This design was run with modified .lib files in place of the original ASAP7 PDK's. Gate delays, capacitances and power were changed (see the excerpt below), so these are not the results of the original ASAP7. The PDK's .lef, .gds and wire RC files are unchanged.

--- config.mk ---
export PLATFORM = asap7
export DESIGN_NAME = vga_scan_ctrl_flat
export DESIGN_NICKNAME = d
export VERILOG_FILES = /design/src/rtl/vga_timing_pkg.sv /design/src/rtl/vga_scan_ctrl_if.sv /design/src/rtl/vga_axis_counter.sv /design/src/rtl/vga_scan_ctrl.sv /design/src/flat_wrapper.sv
export SDC_FILE = /design/constraint.sdc
export NUM_CORES = 1
export LEC_CHECK = 0
export BUFFER_PORTS_ARGS = -buffer_cell BUFx2_ASAP7_75t_R
export CAP_MARGIN = 20
export CORE_ASPECT_RATIO = 0.7
export CORE_MARGIN = 1.5
export CORE_UTILIZATION = 40
export CORNER = TC
export CTS_BUF_LIST = BUFx16f_ASAP7_75t_R
export DETAILED_ROUTE_END_ITERATION = 10
export SYNTH_ARGS = -nofsm -noshare
export SYNTH_HDL_FRONTEND = slang
export SYNTH_SLANG_ARGS = --single-unit
export TC_NLDM_LIB_FILES = /design/modified/asap7sc7p5t_AO_RVT_TT_nldm_211120.lib /design/modified/asap7sc7p5t_INVBUF_RVT_TT_nldm_220122.lib /design/modified/asap7sc7p5t_OA_RVT_TT_nldm_211120.lib /design/modified/asap7sc7p5t_SIMPLE_RVT_TT_nldm_211120.lib /design/modified/asap7sc7p5t_SEQ_RVT_TT_nldm_220123.lib
--- constraint.sdc ---
# times in ps, capacitances in fF
create_clock -name clk -period 240 [get_ports clk]
set_input_delay 36 -clock clk [delete_from_list [all_inputs] [get_ports clk]]
set_output_delay 36 -clock clk [all_outputs]
set_load 3 [all_outputs]
--- src/rtl/vga_timing_pkg.sv ---
// Shared VGA timing constants, raster-size helper and per-axis state encoding
// for the 640x480@60 scan controller.
package vga_timing_pkg;

  localparam int H_ACTIVE_DEF = 640;
  localparam int H_FRONT_DEF  = 16;
  localparam int H_SYNC_DEF   = 96;
  localparam int H_BACK_DEF   = 48;
  localparam int V_ACTIVE_DEF = 480;
  localparam int V_FRONT_DEF  = 10;
  localparam int V_SYNC_DEF   = 2;
  localparam int V_BACK_DEF   = 33;

  typedef enum logic [1:0] {
    ST_ACTIVE = 2'd0,
    ST_FRONT  = 2'd1,
    ST_SYNC   = 2'd2,
    ST_BACK   = 2'd3
  } axis_state_t;

  function automatic int axis_total(input int active, input int front,
                                    input int sync, input int back);
    return active + front + sync + back;
  endfunction

  function automatic int h_total(input int active = H_ACTIVE_DEF, input int front = H_FRONT_DEF,
                                 input int sync = H_SYNC_DEF, input int back = H_BACK_DEF);
    return axis_total(active, front, sync, back);
  endfunction

  function automatic int v_total(input int active = V_ACTIVE_DEF, input int front = V_FRONT_DEF,
                                 input int sync = V_SYNC_DEF, input int back = V_BACK_DEF);
    return axis_total(active, front, sync, back);
  endfunction

endpackage

--- src/rtl/vga_scan_ctrl_if.sv ---
// Scan-controller bundle: the pixel generator side samples positions and strobes,
// the PMOD side takes the re-timed syncs and enable. Axis states are debug taps.
interface vga_scan_ctrl_if;
   import vga_timing_pkg::*;

   // tick_en is a qualifier, not a handshake: the controller advances exactly
   // on cycles where tick_en=1, and there is no back-pressure path.
   logic        tick_en;
   logic [9:0]  hpos;
   logic [9:0]  vpos;
   logic        display_on;
   logic        line_start;
   logic        frame_start;
   logic [7:0]  frame;
   logic        hsync_d;
   logic        vsync_d;
   logic        de_d;
   logic        hsync;
   logic        vsync;
   axis_state_t h_state;
   axis_state_t v_state;

   modport master (
      input  tick_en,
      output hpos, vpos, display_on, line_start, frame_start, frame,
      output hsync_d, vsync_d, de_d, hsync, vsync, h_state, v_state
   );

   modport slave (
      output tick_en,
      input  hpos, vpos, display_on, line_start, frame_start, frame,
      input  hsync_d, vsync_d, de_d, hsync, vsync, h_state, v_state
   );

endinterface

--- src/rtl/vga_axis_counter.sv ---
// One raster axis: position counter plus a registered ACTIVE/FRONT/SYNC/BACK
// state and its sync level, all advancing together on step.
module vga_axis_counter
   import vga_timing_pkg::*;
#(
   parameter int ACTIVE   = 640,
   parameter int FRONT    = 16,
   parameter int SYNC     = 96,
   parameter int BACK     = 48,
   parameter bit SYNC_POL = 1'b0,
   parameter int W        = 10
) (
   input  logic         clk,
   input  logic         rst_n,
   input  logic         step,
   output logic [W-1:0] pos,
   output axis_state_t  state,
   output logic         wrap,
   output logic         sync
);

   localparam int TOTAL = axis_total(ACTIVE, FRONT, SYNC, BACK);
   localparam logic [W-1:0] END_ACTIVE = W'(ACTIVE - 1);
   localparam logic [W-1:0] END_FRONT  = W'(ACTIVE + FRONT - 1);
   localparam logic [W-1:0] END_SYNC   = W'(ACTIVE + FRONT + SYNC - 1);
   localparam logic [W-1:0] END_TOTAL  = W'(TOTAL - 1);

   assign wrap = step && (pos == END_TOTAL);

   // Sync is updated in the same edge as the state so it never lags the FSM.
   always_ff @(posedge clk or negedge rst_n) begin
      if (!rst_n) begin
         pos   <= '0;
         state <= ST_ACTIVE;
         sync  <= ~SYNC_POL;
      end else if (step) begin
         pos <= (pos == END_TOTAL) ? '0 : pos + W'(1);
         unique case (state)
            ST_ACTIVE: if (pos == END_ACTIVE) state <= ST_FRONT;
            ST_FRONT: begin
               if (pos == END_FRONT) begin
                  state <= ST_SYNC;
                  sync  <= SYNC_POL;
               end
            end
            ST_SYNC: begin
               if (pos == END_SYNC) begin
                  state <= ST_BACK;
                  sync  <= ~SYNC_POL;
               end
            end
            ST_BACK: if (pos == END_TOTAL) state <= ST_ACTIVE;
         endcase
      end
   end

endmodule

--- src/rtl/vga_scan_ctrl.sv ---
// VGA raster sequencer: horizontal/vertical axes, frame counter, strobes and a
// sync/enable delay pipe that aligns with the downstream pixel generator's RGB.
module vga_scan_ctrl
   import vga_timing_pkg::*;
#(
   parameter int H_ACTIVE = H_ACTIVE_DEF,
   parameter int H_FRONT  = H_FRONT_DEF,
   parameter int H_SYNC   = H_SYNC_DEF,
   parameter int H_BACK   = H_BACK_DEF,
   parameter int V_ACTIVE = V_ACTIVE_DEF,
   parameter int V_FRONT  = V_FRONT_DEF,
   parameter int V_SYNC   = V_SYNC_DEF,
   parameter int V_BACK   = V_BACK_DEF,
   parameter bit SYNC_POL = 1'b0,
   parameter int PIPE     = 2
) (
   input  logic             clk,
   input  logic             rst_n,
   vga_scan_ctrl_if.master  bus
);

   localparam logic [9:0] H_VIS = 10'(H_ACTIVE);
   localparam logic [9:0] V_VIS = 10'(V_ACTIVE);
   localparam logic [2:0] PIPE_RST = {~SYNC_POL, ~SYNC_POL, 1'b0};

   logic [9:0]  hpos, vpos;
   logic        h_wrap, v_wrap;
   logic        hsync, vsync;
   logic        display_on;
   logic [7:0]  frame;
   axis_state_t h_state, v_state;

   vga_axis_counter #(
      .ACTIVE(H_ACTIVE), .FRONT(H_FRONT), .SYNC(H_SYNC), .BACK(H_BACK),
      .SYNC_POL(SYNC_POL), .W(10)
   ) u_h_axis (
      .clk(clk), .rst_n(rst_n), .step(bus.tick_en),
      .pos(hpos), .state(h_state), .wrap(h_wrap), .sync(hsync)
   );

   vga_axis_counter #(
      .ACTIVE(V_ACTIVE), .FRONT(V_FRONT), .SYNC(V_SYNC), .BACK(V_BACK),
      .SYNC_POL(SYNC_POL), .W(10)
   ) u_v_axis (
      .clk(clk), .rst_n(rst_n), .step(h_wrap),
      .pos(vpos), .state(v_state), .wrap(v_wrap), .sync(vsync)
   );

   assign display_on = (hpos < H_VIS) && (vpos < V_VIS);

   // v_wrap already implies tick_en and the horizontal wrap.
   always_ff @(posedge clk or negedge rst_n) begin
      if (!rst_n) frame <= 8'd0;
      else if (v_wrap) frame <= frame + 8'd1;
   end

   generate
      if (PIPE == 0) begin : g_no_pipe
         assign bus.hsync_d = hsync;
         assign bus.vsync_d = vsync;
         assign bus.de_d    = display_on;
      end else begin : g_pipe
         logic [2:0] stage [PIPE];
         always_ff @(posedge clk or negedge rst_n) begin
            if (!rst_n) begin
               for (int i = 0; i < PIPE; i++) stage[i] <= PIPE_RST;
            end else if (bus.tick_en) begin
               stage[0] <= {hsync, vsync, display_on};
               for (int i = 1; i < PIPE; i++) stage[i] <= stage[i-1];
            end
         end
         assign {bus.hsync_d, bus.vsync_d, bus.de_d} = stage[PIPE-1];
      end
   endgenerate

   assign bus.hpos        = hpos;
   assign bus.vpos        = vpos;
   assign bus.display_on  = display_on;
   assign bus.line_start  = bus.tick_en && (hpos == 10'd0);
   assign bus.frame_start = bus.tick_en && (hpos == 10'd0) && (vpos == 10'd0);
   assign bus.frame       = frame;
   assign bus.hsync       = hsync;
   assign bus.vsync       = vsync;
   assign bus.h_state     = h_state;
   assign bus.v_state     = v_state;

endmodule

--- src/flat_wrapper.sv ---
// flat-port wrapper written by rule: the top's interface ports become plain ports
module vga_scan_ctrl_flat import vga_timing_pkg::*;
#(
   parameter int H_ACTIVE = H_ACTIVE_DEF,
   parameter int H_FRONT  = H_FRONT_DEF,
   parameter int H_SYNC   = H_SYNC_DEF,
   parameter int H_BACK   = H_BACK_DEF,
   parameter int V_ACTIVE = V_ACTIVE_DEF,
   parameter int V_FRONT  = V_FRONT_DEF,
   parameter int V_SYNC   = V_SYNC_DEF,
   parameter int V_BACK   = V_BACK_DEF,
   parameter bit SYNC_POL = 1'b0,
   parameter int PIPE     = 2
)
  (clk, rst_n, bus_tick_en, bus_hpos, bus_vpos, bus_display_on, bus_line_start, bus_frame_start, bus_frame, bus_hsync_d, bus_vsync_d, bus_de_d, bus_hsync, bus_vsync, bus_h_state, bus_v_state);
  vga_scan_ctrl_if bus_i ();
  input  logic clk;
  input  logic rst_n;
  input wire logic [$bits(bus_i.tick_en)-1:0] bus_tick_en;
  output wire logic [$bits(bus_i.hpos)-1:0] bus_hpos;
  output wire logic [$bits(bus_i.vpos)-1:0] bus_vpos;
  output wire logic [$bits(bus_i.display_on)-1:0] bus_display_on;
  output wire logic [$bits(bus_i.line_start)-1:0] bus_line_start;
  output wire logic [$bits(bus_i.frame_start)-1:0] bus_frame_start;
  output wire logic [$bits(bus_i.frame)-1:0] bus_frame;
  output wire logic [$bits(bus_i.hsync_d)-1:0] bus_hsync_d;
  output wire logic [$bits(bus_i.vsync_d)-1:0] bus_vsync_d;
  output wire logic [$bits(bus_i.de_d)-1:0] bus_de_d;
  output wire logic [$bits(bus_i.hsync)-1:0] bus_hsync;
  output wire logic [$bits(bus_i.vsync)-1:0] bus_vsync;
  output wire logic [$bits(bus_i.h_state)-1:0] bus_h_state;
  output wire logic [$bits(bus_i.v_state)-1:0] bus_v_state;
  assign bus_i.tick_en = bus_tick_en;
  assign bus_hpos = bus_i.hpos;
  assign bus_vpos = bus_i.vpos;
  assign bus_display_on = bus_i.display_on;
  assign bus_line_start = bus_i.line_start;
  assign bus_frame_start = bus_i.frame_start;
  assign bus_frame = bus_i.frame;
  assign bus_hsync_d = bus_i.hsync_d;
  assign bus_vsync_d = bus_i.vsync_d;
  assign bus_de_d = bus_i.de_d;
  assign bus_hsync = bus_i.hsync;
  assign bus_vsync = bus_i.vsync;
  assign bus_h_state = bus_i.h_state;
  assign bus_v_state = bus_i.v_state;
  vga_scan_ctrl #(.H_ACTIVE(H_ACTIVE), .H_FRONT(H_FRONT), .H_SYNC(H_SYNC), .H_BACK(H_BACK), .V_ACTIVE(V_ACTIVE), .V_FRONT(V_FRONT), .V_SYNC(V_SYNC), .V_BACK(V_BACK), .SYNC_POL(SYNC_POL), .PIPE(PIPE)) u_core (.clk(clk), .rst_n(rst_n), .bus(bus_i));
endmodule
--- asap7_excerpts/config.mk ---
# Some lines of asap7/config.mk
# A value set with ?= is a default, which the design's own settings replace.
export DONT_USE_CELLS          = *x1p*_ASAP7* *xp*_ASAP7*
export DONT_USE_CELLS          += SDF* ICG*
export PLACE_DENSITY ?= 0.60
export MIN_ROUTING_LAYER       ?= M2
export MIN_CLK_ROUTING_LAYER   ?= M4
export MAX_ROUTING_LAYER       ?= M7
--- asap7_excerpts/tech.lef ---
# Some lines of asap7/lef/asap7_tech_1x_201209.lef
LAYER M1
  TYPE ROUTING ;
  DIRECTION VERTICAL ;
  PITCH 0.036 ;
  WIDTH 0.018 ;
END M1
LAYER M2
  TYPE ROUTING ;
  DIRECTION HORIZONTAL ;
  WIDTH 0.018 ;
  PITCH 0.045 0.036 ;
END M2
LAYER M3
  TYPE ROUTING ;
  DIRECTION VERTICAL ;
  PITCH 0.036 ;
  WIDTH 0.018 ;
END M3
LAYER M4
  TYPE ROUTING ;
  DIRECTION HORIZONTAL ;
  PITCH 0.048 ;
  WIDTH 0.024 ;
END M4
LAYER M5
  TYPE ROUTING ;
  DIRECTION VERTICAL ;
  PITCH 0.048 ;
  WIDTH 0.024 ;
END M5
LAYER M6
  TYPE ROUTING ;
  DIRECTION HORIZONTAL ;
  PITCH 0.064 ;
  WIDTH 0.032 ;
END M6
LAYER M7
  TYPE ROUTING ;
  DIRECTION VERTICAL ;
  PITCH 0.064 ;
  WIDTH 0.032 ;
  TYPE ROUTING ;
  DIRECTION VERTICAL ;
END M7
# Some lines of asap7/lef/asap7sc7p5t_28_R_1x_220121a.lef
SITE asap7sc7p5t
  CLASS CORE ;
  SIZE 0.054 BY 0.270 ;
END asap7sc7p5t
--- asap7_excerpts/setRC.tcl ---
# Some lines of asap7/setRC.tcl
# kohm/um and fF/um, for estimates until the routed wires are extracted.
set_layer_rc -layer M2 -resistance 4.62311E-02 -capacitance 1.84542E-01
set_layer_rc -layer M3 -resistance 3.63251E-02 -capacitance 1.53955E-01
set_layer_rc -layer M4 -resistance 2.03083E-02 -capacitance 1.89434E-01
set_layer_rc -layer M5 -resistance 1.93005E-02 -capacitance 1.71593E-01
set_layer_rc -layer M6 -resistance 1.18619E-02 -capacitance 1.76146E-01
set_layer_rc -layer M7 -resistance 1.25311E-02 -capacitance 1.47030E-01
set_wire_rc -signal -resistance 3.23151E-02 -capacitance 1.73323E-01
set_wire_rc -clock -resistance 5.13971E-02 -capacitance 1.44549E-01
--- asap7_excerpts/modified/cells.lib ---
/* modified .lib: these are not the original PDK's values */
/* Excerpt of the modified library that the flow read. Cells: for some kinds of gate, the type with
   the most instances after synthesis of the first run. Some cells of the worst setup path after
   layout of the first run are included. Delay tables are given for some arcs of that path, cut to
   the rows and columns near its slews and loads. Further tables are examples, with their first few
   index points only. Units and nominal conditions, the same in each file, are given once. Other
   cells, attributes and tables are omitted. */
/* /design/modified/asap7sc7p5t_AO_RVT_TT_nldm_211120.lib (modified) */
library (asap7sc7p5t_AO_RVT_TT_nldm_211120) {
  delay_model : table_lookup;
  capacitive_load_unit (1,ff);
  leakage_power_unit : "1pW";
  time_unit : "1ps";
  voltage_unit : "1V";
  input_threshold_pct_fall : 50;
  input_threshold_pct_rise : 50;
  nom_voltage : 0.7;
  output_threshold_pct_fall : 50;
  output_threshold_pct_rise : 50;
  slew_lower_threshold_pct_fall : 10;
  slew_lower_threshold_pct_rise : 10;
  slew_upper_threshold_pct_fall : 90;
  slew_upper_threshold_pct_rise : 90;
  lu_table_template (delay_template_7x7_x1) {
    variable_1 : input_net_transition;
    variable_2 : total_output_net_capacitance;
  }
  cell (AO21x1_ASAP7_75t_R) {
    area : 0.08748;
    leakage_power () {
      value : 200.199;
    }
    pin (Y) {
      direction : output;
      function : "(A1 * A2) + (B)";
      timing () {
        related_pin : "A1";
        timing_sense : positive_unate;
        timing_type : combinational;
        cell_rise (delay_template_7x7_x1) {
          index_1 ("5, 10");
          index_2 ("0.72, 1.44, 2.88");
          values ( \
            "18.6796, 22.346, 29.0081", \
            "19.9208, 23.5854, 30.2414" \
          );
        }
      }
    }
    pin (A1) {
      direction : input;
      capacitance : 0.44482;
    }
    pin (A2) {
      direction : input;
      capacitance : 0.456016;
    }
    pin (B) {
      direction : input;
      capacitance : 0.45659;
    }
  }
}
/* /design/modified/asap7sc7p5t_INVBUF_RVT_TT_nldm_220122.lib (modified) */
library (asap7sc7p5t_INVBUF_RVT_TT_nldm_211120) {
  lu_table_template (delay_template_7x7_x1) {
    variable_1 : input_net_transition;
    variable_2 : total_output_net_capacitance;
  }
  power_lut_template (power_template_7x7_x1) {
    variable_1 : input_transition_time;
    variable_2 : total_output_net_capacitance;
  }
  cell (BUFx3_ASAP7_75t_R) {
    area : 0.08748;
    leakage_power () {
      value : 321.279;
    }
    pin (Y) {
      direction : output;
      function : "A";
      timing () {
        related_pin : "A";
        timing_sense : positive_unate;
        timing_type : combinational;
        cell_rise (delay_template_7x7_x1) {
          index_1 ("5, 10, 20");
          index_2 ("2.88, 5.76");
          values ( \
            "14.5493, 18.0107", \
            "15.9925, 19.4519", \
            "18.6719, 22.108" \
          );
        }
      }
    }
    pin (A) {
      direction : input;
      capacitance : 0.635886;
    }
  }
  cell (INVx1_ASAP7_75t_R) {
    area : 0.04374;
    leakage_power () {
      value : 57.2979;
    }
    pin (Y) {
      direction : output;
      function : "!A";
      timing () {
        related_pin : "A";
        timing_sense : negative_unate;
        timing_type : combinational;
        cell_rise (delay_template_7x7_x1) {
          index_1 ("5, 10, 20");
          index_2 ("0.72, 1.44");
          values ( \
            "7.11436, 10.1365", \
            "8.96034, 11.9644", \
            "11.941, 15.7267" \
          );
        }
      }
      internal_power () {
        related_pin : "A";
        rise_power (power_template_7x7_x1) {
          index_1 ("5, 10");
          index_2 ("0.72, 1.44");
          values ( \
            "0.233426, 0.239533", \
            "0.223175, 0.228937" \
          );
        }
      }
    }
    pin (A) {
      direction : input;
      capacitance : 0.669522;
    }
  }
}
/* /design/modified/asap7sc7p5t_OA_RVT_TT_nldm_211120.lib (modified) */
library (asap7sc7p5t_OA_RVT_TT_nldm_211120) {
  lu_table_template (delay_template_7x7_x1) {
    variable_1 : input_net_transition;
    variable_2 : total_output_net_capacitance;
  }
  cell (OA21x2_ASAP7_75t_R) {
    area : 0.10206;
    leakage_power () {
      value : 195.604;
    }
    pin (Y) {
      direction : output;
      function : "(A1 * B) + (A2 * B)";
      timing () {
        related_pin : "A1";
        timing_sense : positive_unate;
        timing_type : combinational;
        cell_rise (delay_template_7x7_x1) {
          index_1 ("5, 10, 20");
          index_2 ("1.44, 2.88");
          values ( \
            "12.2002, 14.3334", \
            "13.0799, 15.2116", \
            "14.9946, 17.0939" \
          );
        }
      }
    }
    pin (A1) {
      direction : input;
      capacitance : 0.499216;
    }
    pin (A2) {
      direction : input;
      capacitance : 0.526402;
    }
    pin (B) {
      direction : input;
      capacitance : 0.515389;
    }
  }
}
/* /design/modified/asap7sc7p5t_SIMPLE_RVT_TT_nldm_211120.lib (modified) */
library (asap7sc7p5t_SIMPLE_RVT_TT_nldm_211120) {
  lu_table_template (delay_template_7x7_x1) {
    variable_1 : input_net_transition;
    variable_2 : total_output_net_capacitance;
  }
  power_lut_template (power_template_7x7_x1) {
    variable_1 : input_transition_time;
    variable_2 : total_output_net_capacitance;
  }
  cell (AND3x1_ASAP7_75t_R) {
    area : 0.08748;
    leakage_power () {
      value : 85.646;
    }
    pin (Y) {
      direction : output;
      function : "(A * B * C)";
    }
    pin (A) {
      direction : input;
      capacitance : 0.731296;
    }
    pin (B) {
      direction : input;
      capacitance : 0.685739;
    }
    pin (C) {
      direction : input;
      capacitance : 0.68484;
    }
  }
  cell (AND4x1_ASAP7_75t_R) {
    area : 0.10206;
    pin (Y) {
      direction : output;
      function : "(A * B * C * D)";
      timing () {
        related_pin : "C";
        timing_sense : positive_unate;
        timing_type : combinational;
        cell_rise (delay_template_7x7_x1) {
          index_1 ("10, 20, 40");
          index_2 ("0.72, 1.44, 2.88");
          values ( \
            "32.2594, 36.699, 44.169", \
            "34.211, 38.6479, 46.1105", \
            "37.7871, 42.2655, 49.7663" \
          );
        }
      }
    }
    pin (A) {
      direction : input;
      capacitance : 0.737329;
    }
    pin (B) {
      direction : input;
      capacitance : 0.685126;
    }
    pin (C) {
      direction : input;
      capacitance : 0.681137;
    }
    pin (D) {
      direction : input;
      capacitance : 0.704046;
    }
  }
  cell (AND5x2_ASAP7_75t_R) {
    area : 0.2916;
    pin (Y) {
      direction : output;
      function : "(A * B * C * D * E)";
      timing () {
        related_pin : "E";
        timing_sense : positive_unate;
        timing_type : combinational;
        cell_rise (delay_template_7x7_x1) {
          index_1 ("20, 40, 80");
          index_2 ("5.76, 11.52");
          values ( \
            "56.3984, 70.4428", \
            "59.634, 73.6699", \
            "64.3544, 78.5377" \
          );
        }
      }
    }
    pin (A) {
      direction : input;
      capacitance : 1.23679;
    }
    pin (B) {
      direction : input;
      capacitance : 1.17672;
    }
    pin (C) {
      direction : input;
      capacitance : 1.21249;
    }
    pin (D) {
      direction : input;
      capacitance : 1.17505;
    }
    pin (E) {
      direction : input;
      capacitance : 1.15932;
    }
  }
  cell (NAND2x1_ASAP7_75t_R) {
    area : 0.08748;
    leakage_power () {
      value : 142.327;
    }
    pin (Y) {
      direction : output;
      function : "(!A) + (!B)";
      timing () {
        related_pin : "A";
        timing_sense : negative_unate;
        timing_type : combinational;
        cell_rise (delay_template_7x7_x1) {
          index_1 ("5, 10");
          index_2 ("0.72, 1.44, 2.88");
          values ( \
            "7.47151, 9.60574, 13.7684", \
            "8.7066, 10.9109, 15.0597" \
          );
        }
      }
    }
    pin (A) {
      direction : input;
      capacitance : 0.92087;
    }
    pin (B) {
      direction : input;
      capacitance : 0.921008;
    }
  }
  cell (NOR2x1_ASAP7_75t_R) {
    area : 0.08748;
    leakage_power () {
      value : 76.3184;
    }
    pin (Y) {
      direction : output;
      function : "(!A * !B)";
      timing () {
        related_pin : "A";
        timing_sense : negative_unate;
        timing_type : combinational;
        cell_rise (delay_template_7x7_x1) {
          index_1 ("5, 10");
          index_2 ("0.72, 1.44");
          values ( \
            "7.78677, 10.1407", \
            "9.04829, 11.4208" \
          );
        }
      }
    }
    pin (A) {
      direction : input;
      capacitance : 0.851156;
    }
    pin (B) {
      direction : input;
      capacitance : 0.864603;
    }
  }
  cell (OR4x1_ASAP7_75t_R) {
    area : 0.10206;
    leakage_power () {
      value : 101.263;
    }
    pin (Y) {
      direction : output;
      function : "(A) + (B) + (C) + (D)";
      timing () {
        related_pin : "A";
        timing_sense : positive_unate;
        timing_type : combinational;
        cell_rise (delay_template_7x7_x1) {
          index_1 ("5, 10, 20");
          index_2 ("0.72, 1.44");
          values ( \
            "8.50279, 10.4342", \
            "9.57058, 11.4928", \
            "11.407, 13.3304" \
          );
        }
      }
    }
    pin (A) {
      direction : input;
      capacitance : 0.482902;
    }
    pin (B) {
      direction : input;
      capacitance : 0.447003;
    }
    pin (C) {
      direction : input;
      capacitance : 0.443699;
    }
    pin (D) {
      direction : input;
      capacitance : 0.459458;
    }
  }
  cell (TIEHIx1_ASAP7_75t_R) {
    area : 0.04374;
    leakage_power () {
      value : 1.11358;
    }
    pin (H) {
      direction : output;
      function : "1";
    }
  }
  cell (XNOR2x1_ASAP7_75t_R) {
    area : 0.17496;
    leakage_power () {
      value : 241.642;
    }
    pin (Y) {
      direction : output;
      function : "(A * B) + (!A * !B)";
      timing () {
        related_pin : "A";
        timing_sense : positive_unate;
        timing_type : combinational;
        when : "B";
        cell_rise (delay_template_7x7_x1) {
          index_1 ("5, 10");
          index_2 ("0.72, 1.44, 2.88");
          values ( \
            "15.4388, 17.1793, 19.9565", \
            "16.5886, 18.2525, 21.0935" \
          );
        }
      }
      internal_power () {
        related_pin : "B";
        when : "!A";
        rise_power (power_template_7x7_x1) {
          index_1 ("5, 10, 20");
          index_2 ("0.72, 1.44, 2.88");
          values ( \
            "0.326649, 0.328574, 0.329567", \
            "0.32394, 0.325581, 0.328303", \
            "0.320954, 0.322309, 0.324893" \
          );
        }
      }
    }
    pin (A) {
      direction : input;
      capacitance : 1.85386;
    }
    pin (B) {
      direction : input;
      capacitance : 1.84995;
    }
  }
}
/* /design/modified/asap7sc7p5t_SEQ_RVT_TT_nldm_220123.lib (modified) */
library (asap7sc7p5t_SEQ_RVT_TT_nldm_220123) {
  lu_table_template (delay_template_7x7) {
    variable_1 : input_net_transition;
    variable_2 : total_output_net_capacitance;
  }
  power_lut_template (passive_power_template_7x1) {
    variable_1 : input_transition_time;
  }
  cell (DFFASRHQNx1_ASAP7_75t_R) {
    area : 0.37908;
    leakage_power () {
      value : 424.176;
    }
    pin (QN) {
      direction : output;
      function : "IQN";
      timing () {
        related_pin : "CLK";
        timing_sense : non_unate;
        timing_type : rising_edge;
        cell_rise (delay_template_7x7) {
          index_1 ("5, 10");
          index_2 ("0.72, 1.44, 2.88");
          values ( \
            "30.2587, 33.3188, 38.3509", \
            "31.2763, 34.3354, 39.3709" \
          );
        }
      }
    }
    pin (CLK) {
      direction : input;
      capacitance : 0.398093;
      internal_power () {
        when : "(!D * !RESETN * !SETN * !QN)";
        rise_power (passive_power_template_7x1) {
          index_1 ("5, 10, 20");
          values ( \
            "0.285705, 0.282596, 0.277374" \
          );
        }
      }
    }
    pin (D) {
      direction : input;
      capacitance : 0.483044;
    }
    pin (RESETN) {
      direction : input;
      capacitance : 0.636219;
    }
    pin (SETN) {
      direction : input;
      capacitance : 0.928327;
    }
    ff (IQN,IQNN) {
      clear : "!SETN";
      clocked_on : "CLK";
      next_state : "!D";
      preset : "!RESETN";
    }
  }
}
# results with the modified .lib
# ---- Yosys cells after proc, flatten, opt, wreduce, memory -nomap -nowiden
# Cells that the tools add are included.
dict set report word_totals {
  ff_bits 40
  word_cells 69
}
dict set report op_classes {
  addsub 3
  order_cmp 2
  n_eq_ne 22
  mux 18
  n_reduce_logical 15
}
# op count
set op_table {}
lappend op_table {{10-bit equality test, second input constant} 5}
lappend op_table {{10-bit by 9-bit equality test with 1-bit output, second input constant} 3}
lappend op_table {{10-bit by 1-bit adder with 10-bit output, second input constant} 2}
lappend op_table {{10-bit zero test} 2}
lappend op_table {{10-bit 2-to-1 mux} 2}
lappend op_table {{2-bit 2-to-1 mux} 8}
lappend op_table {{2-bit inequality test, second input constant} 8}
lappend op_table {{2-bit one-hot mux with 4 select lines} 2}
lappend op_table {{10-bit less-than comparator, second input constant} 1}
lappend op_table {{10-bit by 9-bit less-than comparator with 1-bit output, second input constant} 1}
lappend op_table {{5-bit AND reduction} 2}
lappend op_table {{8-bit by 1-bit adder with 8-bit output, second input constant} 1}
lappend op_table {{2-bit equality test, second input constant} 4}
lappend op_table {{4-bit AND reduction} 2}
lappend op_table {{1-bit logical AND} 5}
lappend op_table {{2-bit by 1-bit equality test with 1-bit output, second input constant} 2}
lappend op_table {{2-bit zero test} 2}
lappend op_table {{1-bit 2-to-1 mux} 4}
lappend op_table {{1-bit one-hot mux with 2 select lines} 2}
lappend op_table {{2-bit nonzero test} 2}

# ---- Longest topological paths before layout
# Gate-level depths: netlist of the first run.
dict set report depth {
  ltp_word 3
  ltp_mapped 7
}

# ---- Cells and area by module
# Synthesis of the first run repeated with hierarchy kept, for this count alone.
dict set report hier_totals {
  hier_cells 234
  hier_area_um2 33.344
}
# mod n_inst cells_per_inst area_per_inst_um2
set modules_own_cells {}
lappend modules_own_cells {{vga_axis_counter at u_core.u_v_axis} 1 87 12.072}
lappend modules_own_cells {{vga_axis_counter at u_core.u_h_axis} 1 78 10.804}
lappend modules_own_cells {vga_scan_ctrl 1 69 10.468}

# ---- Worst setup path after synthesis of the first run
# No wires, ideal clock.
dict set report synth_timing {
  path_kind {flip-flop to output port}
  startpoint {register u_core.u_h_axis.pos[7]}
  endpoint {output port bus_frame_start}
  arrival_time_ps 181.6
  t_required_ps 204.0
  path_slack_ps 22.4
  path_stages_with_launch 4
  cell_sequence {DFFASRHQNx1 > AND4x1 > AND5x2 > AND4x1}
}
dict set report synth_between {
  elab_chain_len 3
}
# item line
set synth_rtl {}
lappend synth_rtl {{start, declared} vga_axis_counter.sv:16} ;# output logic [W-1:0] pos,
lappend synth_rtl {{start signal, assigned} vga_axis_counter.sv:37} ;# pos <= (pos == END_TOTAL) ? '0 : pos + W'(1);
lappend synth_rtl {{10-bit zero test} -}
lappend synth_rtl {{1-bit logical AND} -}
lappend synth_rtl {{net bus_line_start} flat_wrapper.sv:23} ;# output wire logic [$bits(bus_i.line_start)-1:0] bus_line_start;
lappend synth_rtl {{1-bit logical AND} vga_scan_ctrl.sv:80} ;# assign bus.frame_start = bus.tick_en && (hpos == 10'd0) && (vpos == 10'd0);
lappend synth_rtl {{end, declared} flat_wrapper.sv:24} ;# output wire logic [$bits(bus_i.frame_start)-1:0] bus_frame_start;
# The timed path passes the listed nets, and every way through them passes these cells.

# ---- Worst setup path after layout of the first run
dict set report layout_timing {
  startpoint {register u_core.u_h_axis.pos[3]}
  endpoint {output port bus_frame_start}
}
dict set report layout_between {
  elab_chain_len 3
}
# item line
set layout_rtl {}
lappend layout_rtl {{10-bit zero test} vga_scan_ctrl.sv:80}
lappend layout_rtl {{1-bit logical AND (2 in series)} vga_scan_ctrl.sv:80}
# Every way passes these cells.

# ---- Use of the excerpt's cells after synthesis of the first run
# cell count area_um2
set synth_cell_usage {}
lappend synth_cell_usage {DFFASRHQNx1 40 15.163}
lappend synth_cell_usage {INVx1 34 1.487}
lappend synth_cell_usage {OR4x1 11 1.123}
lappend synth_cell_usage {OA21x2 10 1.021}
lappend synth_cell_usage {XNOR2x1 9 1.575}
lappend synth_cell_usage {AND3x1 9 0.787}
lappend synth_cell_usage {AO21x1 9 0.787}
lappend synth_cell_usage {NAND2x1 9 0.787}
lappend synth_cell_usage {NOR2x1 7 0.612}
lappend synth_cell_usage {AND4x1 6 0.612}
lappend synth_cell_usage {BUFx3 3 0.262}
lappend synth_cell_usage {AND5x2 2 0.583}
lappend synth_cell_usage {TIEHIx1 1 0.044}
lappend synth_cell_usage {{other types (23)} 69 7.888}
lappend synth_cell_usage {total 219 32.732}

# ---- Cell delays on the worst setup path of the routed design of the first run
# With extracted wires. A load is pins plus wire; the timer also models wire resistance, so a delay can differ from the table's value at that load.
dict set report layout_path_start {
  path_kind {flip-flop to output port}
  launch_clk_at_ps 33.0
}
# cell pins edge_in_out input_wire_delay_ps input_transition_ps load_cap_fF arc_delay_ps t_out_ps
set layout_path_arcs {}
lappend layout_path_arcs {DFFASRHQNx1 CLK->QN rise->rise 0.0 7.8 1.80 35.1 68.1}
lappend layout_path_arcs {AND4x1 C->Y rise->rise 0.1 17.6 1.30 37.3 105.5}
lappend layout_path_arcs {AND5x2 E->Y rise->rise 0.1 20.9 1.93 47.2 152.8}
lappend layout_path_arcs {AND4x1 A->Y rise->rise 0.3 20.2 0.73 32.4 185.5}
lappend layout_path_arcs {BUFx3 A->Y rise->rise 0.1 15.5 3.44 17.9 203.4}
dict set report layout_path_end {
  arrival_time_ps 204.0
  t_required_ps 204.0
  path_slack_ps 0.0
}

# results with the modified .lib
==> impl_metrics.tcl, run 1 <==
set metrics [dict create \
    critical-path-top-cell-by-count "AND4x1_ASAP7_75t_R" \
    die_x_um 13.8 \
    fin_ws_ps 0.00884 \
    wl_um 644 \
    detail_route.vias_per_cell 6.22 \
    internal_power_uw 644 \
    global_route.overflow_total 0 \
    nets 315 \
    cts_num_sinks 40 \
    yosys.cell_types.count 36 \
    period_share_pct 100 \
    seq_power_share_pct 30.0 \
    crit_fanout 2 \
    unrepaired_setup_endpoints_after_global_routing "true" \
    first_iter_violations 42 \
    floorplan.initialDensity_pct 41.6 \
    syn-cell-area_sq_um 32.7 \
    netlist.top_cell.by_area "DFFASRHQNx1_ASAP7_75t_R" \
    critical_path.endpoint_type "output pin" \
    power_uw 905 \
    power.leakage_nw 38.6 \
    power_density_over_the_cells_nw_per_um2 22000 \
    fp.dieArea_sq_um 146 \
    number_of_global_route_vias_before_repair 2081 \
    antenna_cells_inserted 0 \
    average_footprint_of_a_synthesized_cell_sq_um 0.149 \
    rrSetupSlack_ps 26 \
    crit-reg2reg-capture "u_core.u_v_axis.sync" \
    area_growth_syn_to_layout_pct 25.9 \
    commonest_non_fill_non_tap_cell_in_the_layout "BUFx2_ASAP7_75t_R" \
    grt_pass1_wl_um 1040 \
    via_count 2283 \
    fp.coreArea_sq_um 78.7 \
    commonest_cells_after_routing_fill_and_taps_aside "BUFx2_ASAP7_75t_R (41), DFFASRHQNx1_ASAP7_75t_R (40), TIEHIx1_ASAP7_75t_R (40)" \
    chipHeight_um 10.6 \
    cts-root-buf "BUFx16f_ASAP7_75t_R" \
    yosys.area.top_type_share_pct 46.3 \
    finalCoreUtilization_pct 52.3 \
    fraction_of_final_layout_cells_sized_beyond_drive_strength_1_pct 33.5 \
    synthesis.instances 219 \
    worst_setup_path_startpoint "u_core.u_h_axis.pos[3]" \
    finalHoldViolCount 0 \
    critPathSlowestCell "AND5x2_ASAP7_75t_R" \
    yosys_warnings 1 \
    clock_power_share_pct 32.4 \
    track_usage_pct 5.54 \
    numPortBuffers 42 \
    async_reset_ff_share_pct 100 \
    worst_hold_path_type "reg2reg" \
    io-pin-count 43 \
    worst_setup_path_type "reg2out" \
    achievable-frequency_ghz 4.17 \
    vdd.ir_drop.worst_mv 10.9 \
    timing.final.max_slew_violations 0 \
    startpoint_type "flop" \
    htreeDepth 2 \
    run_status "completed" \
    worstPathArrival_ps 204 \
    max_cap_violations 0 \
    deepest_clock_path_buffer_count 2 \
    critical_path_endpoint "bus_frame_start" \
    post-place-ws_ps 18.7 \
    timing.rr.start "u_core.u_h_axis.pos[2]" \
    yosys_register_bits 40 \
    timing.critical_path.required_ps 204 \
    report.final.setup_viol 0 \
    numCtsBuffers 5 \
    route.antenna.remaining_nets 0 \
    ys_seq_area_share_pct 46.3 \
    min_period_ps 240 \
    wl_per_cell_um 1.75 \
    hold_buffers 0 \
    netSwitchingPower_uw 261 \
    synth-main-ff-cell "DFFASRHQNx1_ASAP7_75t_R" \
    hpwl_dp_um 482 \
    maximum_number_of_pins_on_one_net_before_global_route_repair 41 \
    max-slew-margin-rel_pct 56.7 \
    clkSlewWorstSetupHoldPaths_ps 8 \
    synthTopCellsByArea "DFFASRHQNx1_ASAP7_75t_R (46%), XNOR2x1_ASAP7_75t_R (4.8%), INVx1_ASAP7_75t_R (4.5%), XNOR2x2_ASAP7_75t_R (4.4%), OR4x1_ASAP7_75t_R (3.4%)" \
    post_route_skew_ps 2.73 \
    p_comb_share_pct 37.7 \
    finalWeightedCongestion 0.516 \
    fill_cells 435 \
    switching_share_pct 28.9 \
    cpPeakStageDelay_ps 47 \
    drt_pre_antenna_iters 3 \
    tritoncts "done" \
    route.detailed.drc 0 \
    fp-row-count 27 \
    worstRegToRegCells 7 \
    path_cells "AND4x1 > AND5x2 > AND4x1 > BUFx3" \
    worstMarginPinSlew_ps 139 \
    worst_skew_pair.late_latency_ps 33 \
]
[timing repair]
item,CTS,global route
pin swaps,3,1
gates resized for setup,1,0
setup endpoints to repair,1,1
setup buffers,2,0
[metrics by stage]
stage | hold WS (ps) | std cells | instance area (sq um) | TNS [ps]
3_5_place_dp | 35.3 | 357 | 39.2 | 0
5_1_grt | 36.4 | 367 | 41.2 | -5.10
3_3_place_gp | 33.7 | 357 | 39.2 | 0
4_1_cts | 35.3 | 367 | 41.2 | -0.627
2_1_floorplan | 20.3 | 258 | 34.4 | 0
6_report | 35.3 | 367 | 41.2 | 0
[cells by family (layout without fill, tap and decap cells)]
kind of cell | count (synthesis) | count (layout) | share of synthesized area (%)
AOI/OAI and AO/OA | 33 | 33 | 10.7
buffers and inverters | 45 | 100 | 7.66
and+or+nand+nor | 82 | 82 | 25.9
DFF | 40 | 40 | 46.3
xor gates and xnor gates | 18 | 18 | 9.22
other | 1 | 40 | 0.134
[Yosys cell counts, types with 2 or more instances]
master                    n
OR3x1_ASAP7_75t_R        11
AND3x1_ASAP7_75t_R        9
OAI21x1_ASAP7_75t_R       9
OR5x1_ASAP7_75t_R         7
INVx1_ASAP7_75t_R        34
XNOR2x2_ASAP7_75t_R       9
AND4x2_ASAP7_75t_R        3
AND2x2_ASAP7_75t_R        3
NOR2x1_ASAP7_75t_R        7
AND5x2_ASAP7_75t_R        2
XNOR2x1_ASAP7_75t_R       9
BUFx2_ASAP7_75t_R         2
AO21x1_ASAP7_75t_R        9
NAND2x1_ASAP7_75t_R       9
AND2x4_ASAP7_75t_R        2
OR2x2_ASAP7_75t_R         7
BUFx3_ASAP7_75t_R         3
OA21x2_ASAP7_75t_R       10
AND4x1_ASAP7_75t_R        6
DFFASRHQNx1_ASAP7_75t_R  40
BUFx6f_ASAP7_75t_R        2
OR4x1_ASAP7_75t_R        11
INVx3_ASAP7_75t_R         2
[power by group through the flow]
stage | Combinational (mW) | Clock [mW] | Sequential (mW)
4_1_cts | 0.344 | 0.297 | 0.272
6_report | 0.341 | 0.293 | 0.271
3_3_place_gp | 0.327 | 0 | 0.277
3_5_place_dp | 0.329 | 0 | 0.277
5_1_grt | 0.356 | 0.303 | 0.275
2_1_floorplan | 0.211 | 0 | 0.288
[state kept, by name (all words and copies together) (netlist names)]
signal                 cells
u_core.bus.de_d            1
u_core.bus.frame           8
u_core.bus.hsync_d         1
u_core.bus.vsync_d         1
u_core.g_pipe.stage        3
u_core.u_h_axis.pos       10
u_core.u_h_axis.state      2
u_core.u_h_axis.sync       1
u_core.u_v_axis.pos       10
u_core.u_v_axis.state      2
u_core.u_v_axis.sync       1
[how the worst min path moves through the flow]
stage	start	endpoint	slack, ps	cells past startpoint
after floorplan	rst_n	u_core.bus.hsync_d	20	0
after global routing	u_core.u_h_axis.sync	u_core.u_h_axis.sync	36	1
after global placement	u_core.u_h_axis.sync	u_core.u_h_axis.sync	34	1
after CTS	u_core.u_h_axis.sync	u_core.u_h_axis.sync	35	1
after detailed placement	u_core.u_h_axis.sync	u_core.u_h_axis.sync	35	1
final	u_core.u_h_axis.sync	u_core.u_h_axis.sync	35	1
[worst max-delay path: cells and delay by family (launching register included)]
family / cells / cell delay (ps)
buffers and inverters: 1 / 18
flip-flops: 1 / 35
AND/OR/NAND/NOR: 3 / 117
[metal layers]
| layer | track usage, % | vias up | wire, um |
|---|---|---|---|
| M7 | 0 | - | 0 |
| M6 | 0 | 0 | 0 |
| M4 | 2.17 | 30 | 51 |
| M5 | 1.64 | 0 | 22 |
| M3 | 9.88 | 122 | 289 |
| M1 | - | 872 | - |
| M2 | 13.4 | 1259 | 280 |
[final cells by class]
type                       instances  area, sq um  area share (%)
sequential                        40         15.2            36.8
timing repair buffer              54         4.13            10.0
inverter                          38         1.81            4.39
clock inverter                     3        0.160           0.389
tie                               40         1.75            4.25
multi-input combinational        133         15.0            36.4
tap                               54         1.57            3.82
clock buffer                       5         1.60            3.89
Note: power is estimated with default switching activity, not from simulation.
==> run 2: changes to the inputs <==
--- a/config.mk
+++ b/config.mk
@@ -9,10 +9,11 @@
 export CAP_MARGIN = 20
 export CORE_ASPECT_RATIO = 0.7
 export CORE_MARGIN = 1.5
-export CORE_UTILIZATION = 40
+export CORE_UTILIZATION = 52
 export CORNER = TC
-export CTS_BUF_LIST = BUFx16f_ASAP7_75t_R
+export CTS_BUF_LIST = BUFx8_ASAP7_75t_R
 export DETAILED_ROUTE_END_ITERATION = 10
+export PLACE_DENSITY = 0.76
 export SYNTH_ARGS = -nofsm -noshare
 export SYNTH_HDL_FRONTEND = slang
 export SYNTH_SLANG_ARGS = --single-unit
# results with the modified .lib
==> impl_metrics.tcl, run 2 (synthesis gave the netlist of run 1 again) <==
set metrics [dict create \
    critical-path-top-cell-by-count "AND4x1_ASAP7_75t_R" \
    global_route.overflow_total 0 \
    critPathSlowestCell "AND5x2_ASAP7_75t_R" \
    startpoint_type "flop" \
    worst_skew_pair.late_latency_ps 38 \
    nets 313 \
    drt_pre_antenna_iters 4 \
    route.m3.wl_um 282 \
    fp-row-count 24 \
    hold_buffers 0 \
    commonest_non_fill_non_tap_cell_in_the_layout "BUFx2_ASAP7_75t_R" \
    fill_cells 346 \
    tritoncts "done" \
    finalWeightedCongestion 0.536 \
    achievable-frequency_ghz 4.09 \
    setup_total_negative_slack_ps -4.76 \
    die_x_um 12.5 \
    grt_pass1_wl_um 1010 \
    number_of_global_route_vias_before_repair 2101 \
    worst_hold_path_type "in2async" \
    chipHeight_um 9.64 \
    power.leakage_nw 36.0 \
    rrSetupSlack_ps 23 \
    antenna_cells_inserted 0 \
    wl_um 613 \
    failed_checks "negative setup slack" \
    route.antenna.remaining_nets 0 \
    max_cap_violations 0 \
    run_status "complete, but fails checks" \
    largest_registers "u_core.u_h_axis.pos x10, u_core.u_v_axis.pos x10, u_core.bus.frame x8" \
    fp.dieArea_sq_um 120 \
    via_count 2349 \
    final_cells 359 \
    cts_num_sinks 40 \
    numCtsBuffers 5 \
    floorplan.initialDensity_pct 53.5 \
    timing.rr.start "u_core.u_h_axis.pos[2]" \
    period_share_pct 102 \
    detail_route.vias_per_cell 6.54 \
    critical_path.endpoint_type "output pin" \
    fp.coreArea_sq_um 61.2 \
    first_iter_violations 66 \
    clkSlewWorstSetupHoldPaths_ps 11 \
    numPortBuffers 42 \
    commonest_cells_after_routing_fill_and_taps_aside "BUFx2_ASAP7_75t_R (41), DFFASRHQNx1_ASAP7_75t_R (40), TIEHIx1_ASAP7_75t_R (40)" \
    hpwl_dp_um 476 \
    unrepaired_setup_endpoints_after_global_routing "true" \
    wl_per_cell_um 1.71 \
    routed-wl-m4_um 70 \
    worstPathArrival_ps 209 \
    worstRegToRegCells 6 \
    crit-reg2reg-capture "u_core.bus.frame[7]" \
    route.detailed.drc 0 \
    worst_setup_path_type "reg2out" \
    path_cells "AND4x1 > AND5x2 > AND4x1 > BUFx3" \
    timing.final.max_slew_violations 0 \
    report.final.setup_viol 1 \
    cpPeakStageDelay_ps 46 \
    cts-root-buf "BUFx8_ASAP7_75t_R" \
    min_period_ps 245 \
    fin_ws_ps -4.76 \
    finalHoldViolCount 0 \
    numPlacedInstances 349 \
    io-pin-count 43 \
    worstMarginPinSlew_ps 147 \
    timing.critical_path.required_ps 204 \
    m2_length_um 240 \
    htreeDepth 2 \
    post_route_skew_ps 2.13 \
    vdd.ir_drop.worst_mv 5.27 \
    max-slew-margin-rel_pct 54.1 \
    deepest_clock_path_buffer_count 2 \
    maximum_number_of_pins_on_one_net_before_global_route_repair 41 \
    fraction_of_final_layout_cells_sized_beyond_drive_strength_1_pct 33.1 \
    area_growth_syn_to_layout_pct 22.6 \
    power_density_over_the_cells_nw_per_um2 19500 \
    track_usage_pct 6.52 \
    crit_fanout 2 \
]
## run 2: area by class of cell
| class | instances | area, sq um | area share (%) |
|---|---|---|---|
| sequential | 40 | 15.2 | 37.8 |
| multi-input combinational | 133 | 15.0 | 37.4 |
| timing repair buffer | 52 | 3.95 | 9.85 |
| inverter | 38 | 1.81 | 4.51 |
| tie | 40 | 1.75 | 4.36 |
| tap | 48 | 1.40 | 3.49 |
| clock buffer | 5 | 0.875 | 2.18 |
| clock inverter | 3 | 0.160 | 0.400 |
## run 2: metrics by stage
step	setup WS, ps	total power, mW	cell area, sq um	util (%)	hold WS, ps
final	-4.76	0.781	40.1	65.5	27.1
after global routing	-10.0	0.807	40.1	65.5	32.1
after CTS	-4.46	0.786	40.1	65.5	33.9
after detailed placement	19.5	0.604	38.9	63.5	33.9
after global placement	20.5	0.601	38.9	63.5	33.7
after floorplan	22.4	0.498	34.4	-	20.3
## run 2: power by group
part           switching, mW  leakage [nW]  internal [mW]
Combinational          0.152          23.5          0.189
Sequential            0.0359          10.5          0.235
Clock                 0.0604          2.02          0.110
Total                  0.248          36.0          0.534
## run 2: worst max-delay path by stage
stage | startpoint | to | slack, ps | depth (start not counted)
5_1_grt | u_core.u_h_axis.pos[3] | bus_frame_start | -10 | 4
4_1_cts | u_core.u_h_axis.pos[2] | bus_frame_start | -4 | 4
3_3_place_gp | bus_tick_en | bus_frame_start | 20 | 5
6_report | u_core.u_h_axis.pos[3] | bus_frame_start | -5 | 4
3_5_place_dp | bus_tick_en | bus_frame_start | 19 | 5
2_1_floorplan | u_core.u_h_axis.pos[7] | bus_frame_start | 22 | 3
## run 2: what timing repair did
item                       4_1_cts  5_1_grt
resized for setup                1        0
cloned                           0        0
setup endpoints to repair        1        1
pin swaps                        3        0
setup buffers                    2        0
## run 2: layer usage
metal | up-vias | share of wire [%] | track usage, %
M7 | - | 0 | 0
M6 | 0 | 0 | 0
M5 | 0 | 3.3 | 1.75
M4 | 29 | 11 | 2.59
M3 | 149 | 46 | 11.7
M2 | 1303 | 39 | 16.0
M1 | 868 | - | -
## run 2: critical path: cells and delay by family, from the launching register on
family,cells,cell delay [ps]
buffers and inverters,1,18
AND/OR/NAND/NOR,3,116
flip-flops,1,36
==> run 3: changes to the inputs <==
--- a/config.mk
+++ b/config.mk
@@ -7,7 +7,6 @@
 export LEC_CHECK = 0
 export BUFFER_PORTS_ARGS = -buffer_cell BUFx2_ASAP7_75t_R
 export CAP_MARGIN = 20
-export CORE_ASPECT_RATIO = 0.7
 export CORE_MARGIN = 1.5
 export CORE_UTILIZATION = 52
 export CORNER = TC
# results with the modified .lib
==> impl_metrics.tcl, run 3 (synthesis gave the netlist of run 1 again) <==
set metrics [dict create \
    run_status "complete, but fails checks" \
    failed_checks "negative setup slack" \
    route.antenna.remaining_nets 0 \
    power_density_over_the_cells_nw_per_um2 19400 \
    fill_cells 327 \
    global_route.overflow_total 0 \
    deepest_clock_path_buffer_count 2 \
    number_of_global_route_vias_before_repair 2168 \
    power.leakage_nw 36.0 \
    fp.coreArea_sq_um 59.6 \
    finalHoldViolCount 0 \
    tritoncts "done" \
    hpwl_dp_um 460 \
    worst_setup_path_startpoint "u_core.u_h_axis.pos[2]" \
    min_period_ps 244 \
    achievable-frequency_ghz 4.10 \
    fin_ws_ps -4.06 \
    die_x_um 10.9 \
    commonest_cells_after_routing_fill_and_taps_aside "BUFx2_ASAP7_75t_R (41), DFFASRHQNx1_ASAP7_75t_R (40), TIEHIx1_ASAP7_75t_R (40)" \
    multiInputGateArea_sq_um 15.0 \
    timing.final.max_slew_violations 0 \
    antenna_cells_inserted 0 \
    rrSetupSlack_ps 23 \
    fraction_of_final_layout_cells_sized_beyond_drive_strength_1_pct 33.2 \
    htreeDepth 2 \
    first_iter_violations 58 \
    timing.rr.start "u_core.u_h_axis.pos[2]" \
    final_cells 366 \
    wl_um 600 \
    area_growth_syn_to_layout_pct 23.2 \
    route.detailed.drc 0 \
    period_share_pct 102 \
    track_usage_pct 6.35 \
    cts-root-buf "BUFx8_ASAP7_75t_R" \
    maximum_number_of_pins_on_one_net_before_global_route_repair 41 \
    worstPathArrival_ps 208 \
    timing.critical_path.required_ps 204 \
    fp.dieArea_sq_um 120 \
    chipHeight_um 10.9 \
    critical_path.endpoint_type "output pin" \
    sequential_cell_area_sq_um 15.2 \
    vdd.ir_drop.worst_mv 5.67 \
    clkSlewWorstSetupHoldPaths_ps 12 \
    nets 313 \
    floorplan.initialDensity_pct 54.9 \
    finalWeightedCongestion 0.532 \
    worstMarginPinSlew_ps 135 \
    detail_route.vias_per_cell 6.32 \
    fp-row-count 28 \
    max-slew-margin-rel_pct 57.9 \
    worst_setup_path_type "reg2out" \
    hold_buffers 0 \
    commonest_non_fill_non_tap_cell_in_the_layout "BUFx2_ASAP7_75t_R" \
    via_count 2312 \
    unrepaired_setup_endpoints_after_global_routing "true" \
    numPlacedInstances 357 \
    crit_fanout 2 \
    post-place-ws_ps 20.3 \
    max_cap_violations 0 \
    report.final.setup_viol 1 \
    post_route_skew_ps 1.97 \
    io-pin-count 43 \
    wl_per_cell_um 1.64 \
    startpoint_type "flop" \
    worst_hold_path_type "in2async" \
    cts_num_sinks 40 \
    numPortBuffers 42 \
    drt_pre_antenna_iters 2 \
    grt_pass1_wl_um 1000 \
    numCtsBuffers 5 \
    worst_skew_pair.late_latency_ps 38 \
    finalCoreUtilization_pct 67.7 \
    largest_registers "u_core.u_h_axis.pos x10, u_core.u_v_axis.pos x10, u_core.bus.frame x8" \
]
-- run 3: changes by cell type in the layout (fill, tap and decap cells not counted) --
cell               previous run  this run
INVx1_ASAP7_75t_R            35        34
INVx3_ASAP7_75t_R             2         3
INVx2_ASAP7_75t_R             3         2
-- run 3: layout make-up --
type                    instances  area share, %
flip-flops and latches         40           37.6
multi-input cells             133           37.2
repair buffers                 52           9.80
inverters                      38           4.48
tie cells                      40           4.34
well taps                      56           4.05
clock buffers                   5           2.17
clock inverters                 2          0.325
-- run 3: through the flow --
| step | TNS, ps | instance area (sq um) | total power [mW] | hold slack (ps) |
|---|---|---|---|---|
| floorplan | 0 | 34.4 | 0.498 | 20.3 |
| global placement | 0 | 39.1 | 0.601 | 33.5 |
| detailed placement | 0 | 39.1 | 0.602 | 33.9 |
| CTS | -4.69 | 40.3 | 0.785 | 33.3 |
| global route | -7.37 | 40.3 | 0.807 | 35.5 |
| finish | -4.06 | 40.3 | 0.782 | 31.6 |
-- run 3: worst paths after layout --
| path | depth (start not counted) | end |
|---|---|---|
| max in group asynchronous | 1 | u_core.u_v_axis.sync |
| worst min-delay path | 1 | u_core.u_h_axis.pos[1] |
| worst min register to register | 1 | u_core.u_h_axis.sync |
| min in group clk | 1 | u_core.u_h_axis.sync |
| worst max-delay path | 4 | bus_frame_start |
| worst max register to register | 6 | u_core.bus.frame[7] |
-- run 3: routing by layer --
metal | wire length [um] | global-route usage, %
M5 | 18 | 2.01
M6 | 0 | 0
M4 | 60 | 2.81
M3 | 301 | 12.8
M7 | 0 | 0
M2 | 220 | 13.4
-- run 3: worst max-delay path, stage by stage, from the launching register on --
cell and delay, ps:
DFFASRHQNx1_ASAP7_75t_R 35, AND4x1_ASAP7_75t_R 37, AND5x2_ASAP7_75t_R 47, AND4x1_ASAP7_75t_R 32
BUFx3_ASAP7_75t_R 18
-- run 3: what timing repair did --
| item | CTS | global route |
|---|---|---|
| hold endpoints to repair | 0 | 0 |
| resized for setup | 1 | 0 |
| setup buffers | 2 | 0 |
| pin swaps | 3 | 0 |
| endpoints found under the setup margin | 1 | 1 |
-- run 3: power by group --
group | total (mW) | internal [mW] | switching [mW]
sequential | 0.270 | 0.234 | 0.0354
clock | 0.172 | 0.110 | 0.0618
combinational | 0.340 | 0.189 | 0.151
total | 0.782 | 0.533 | 0.248
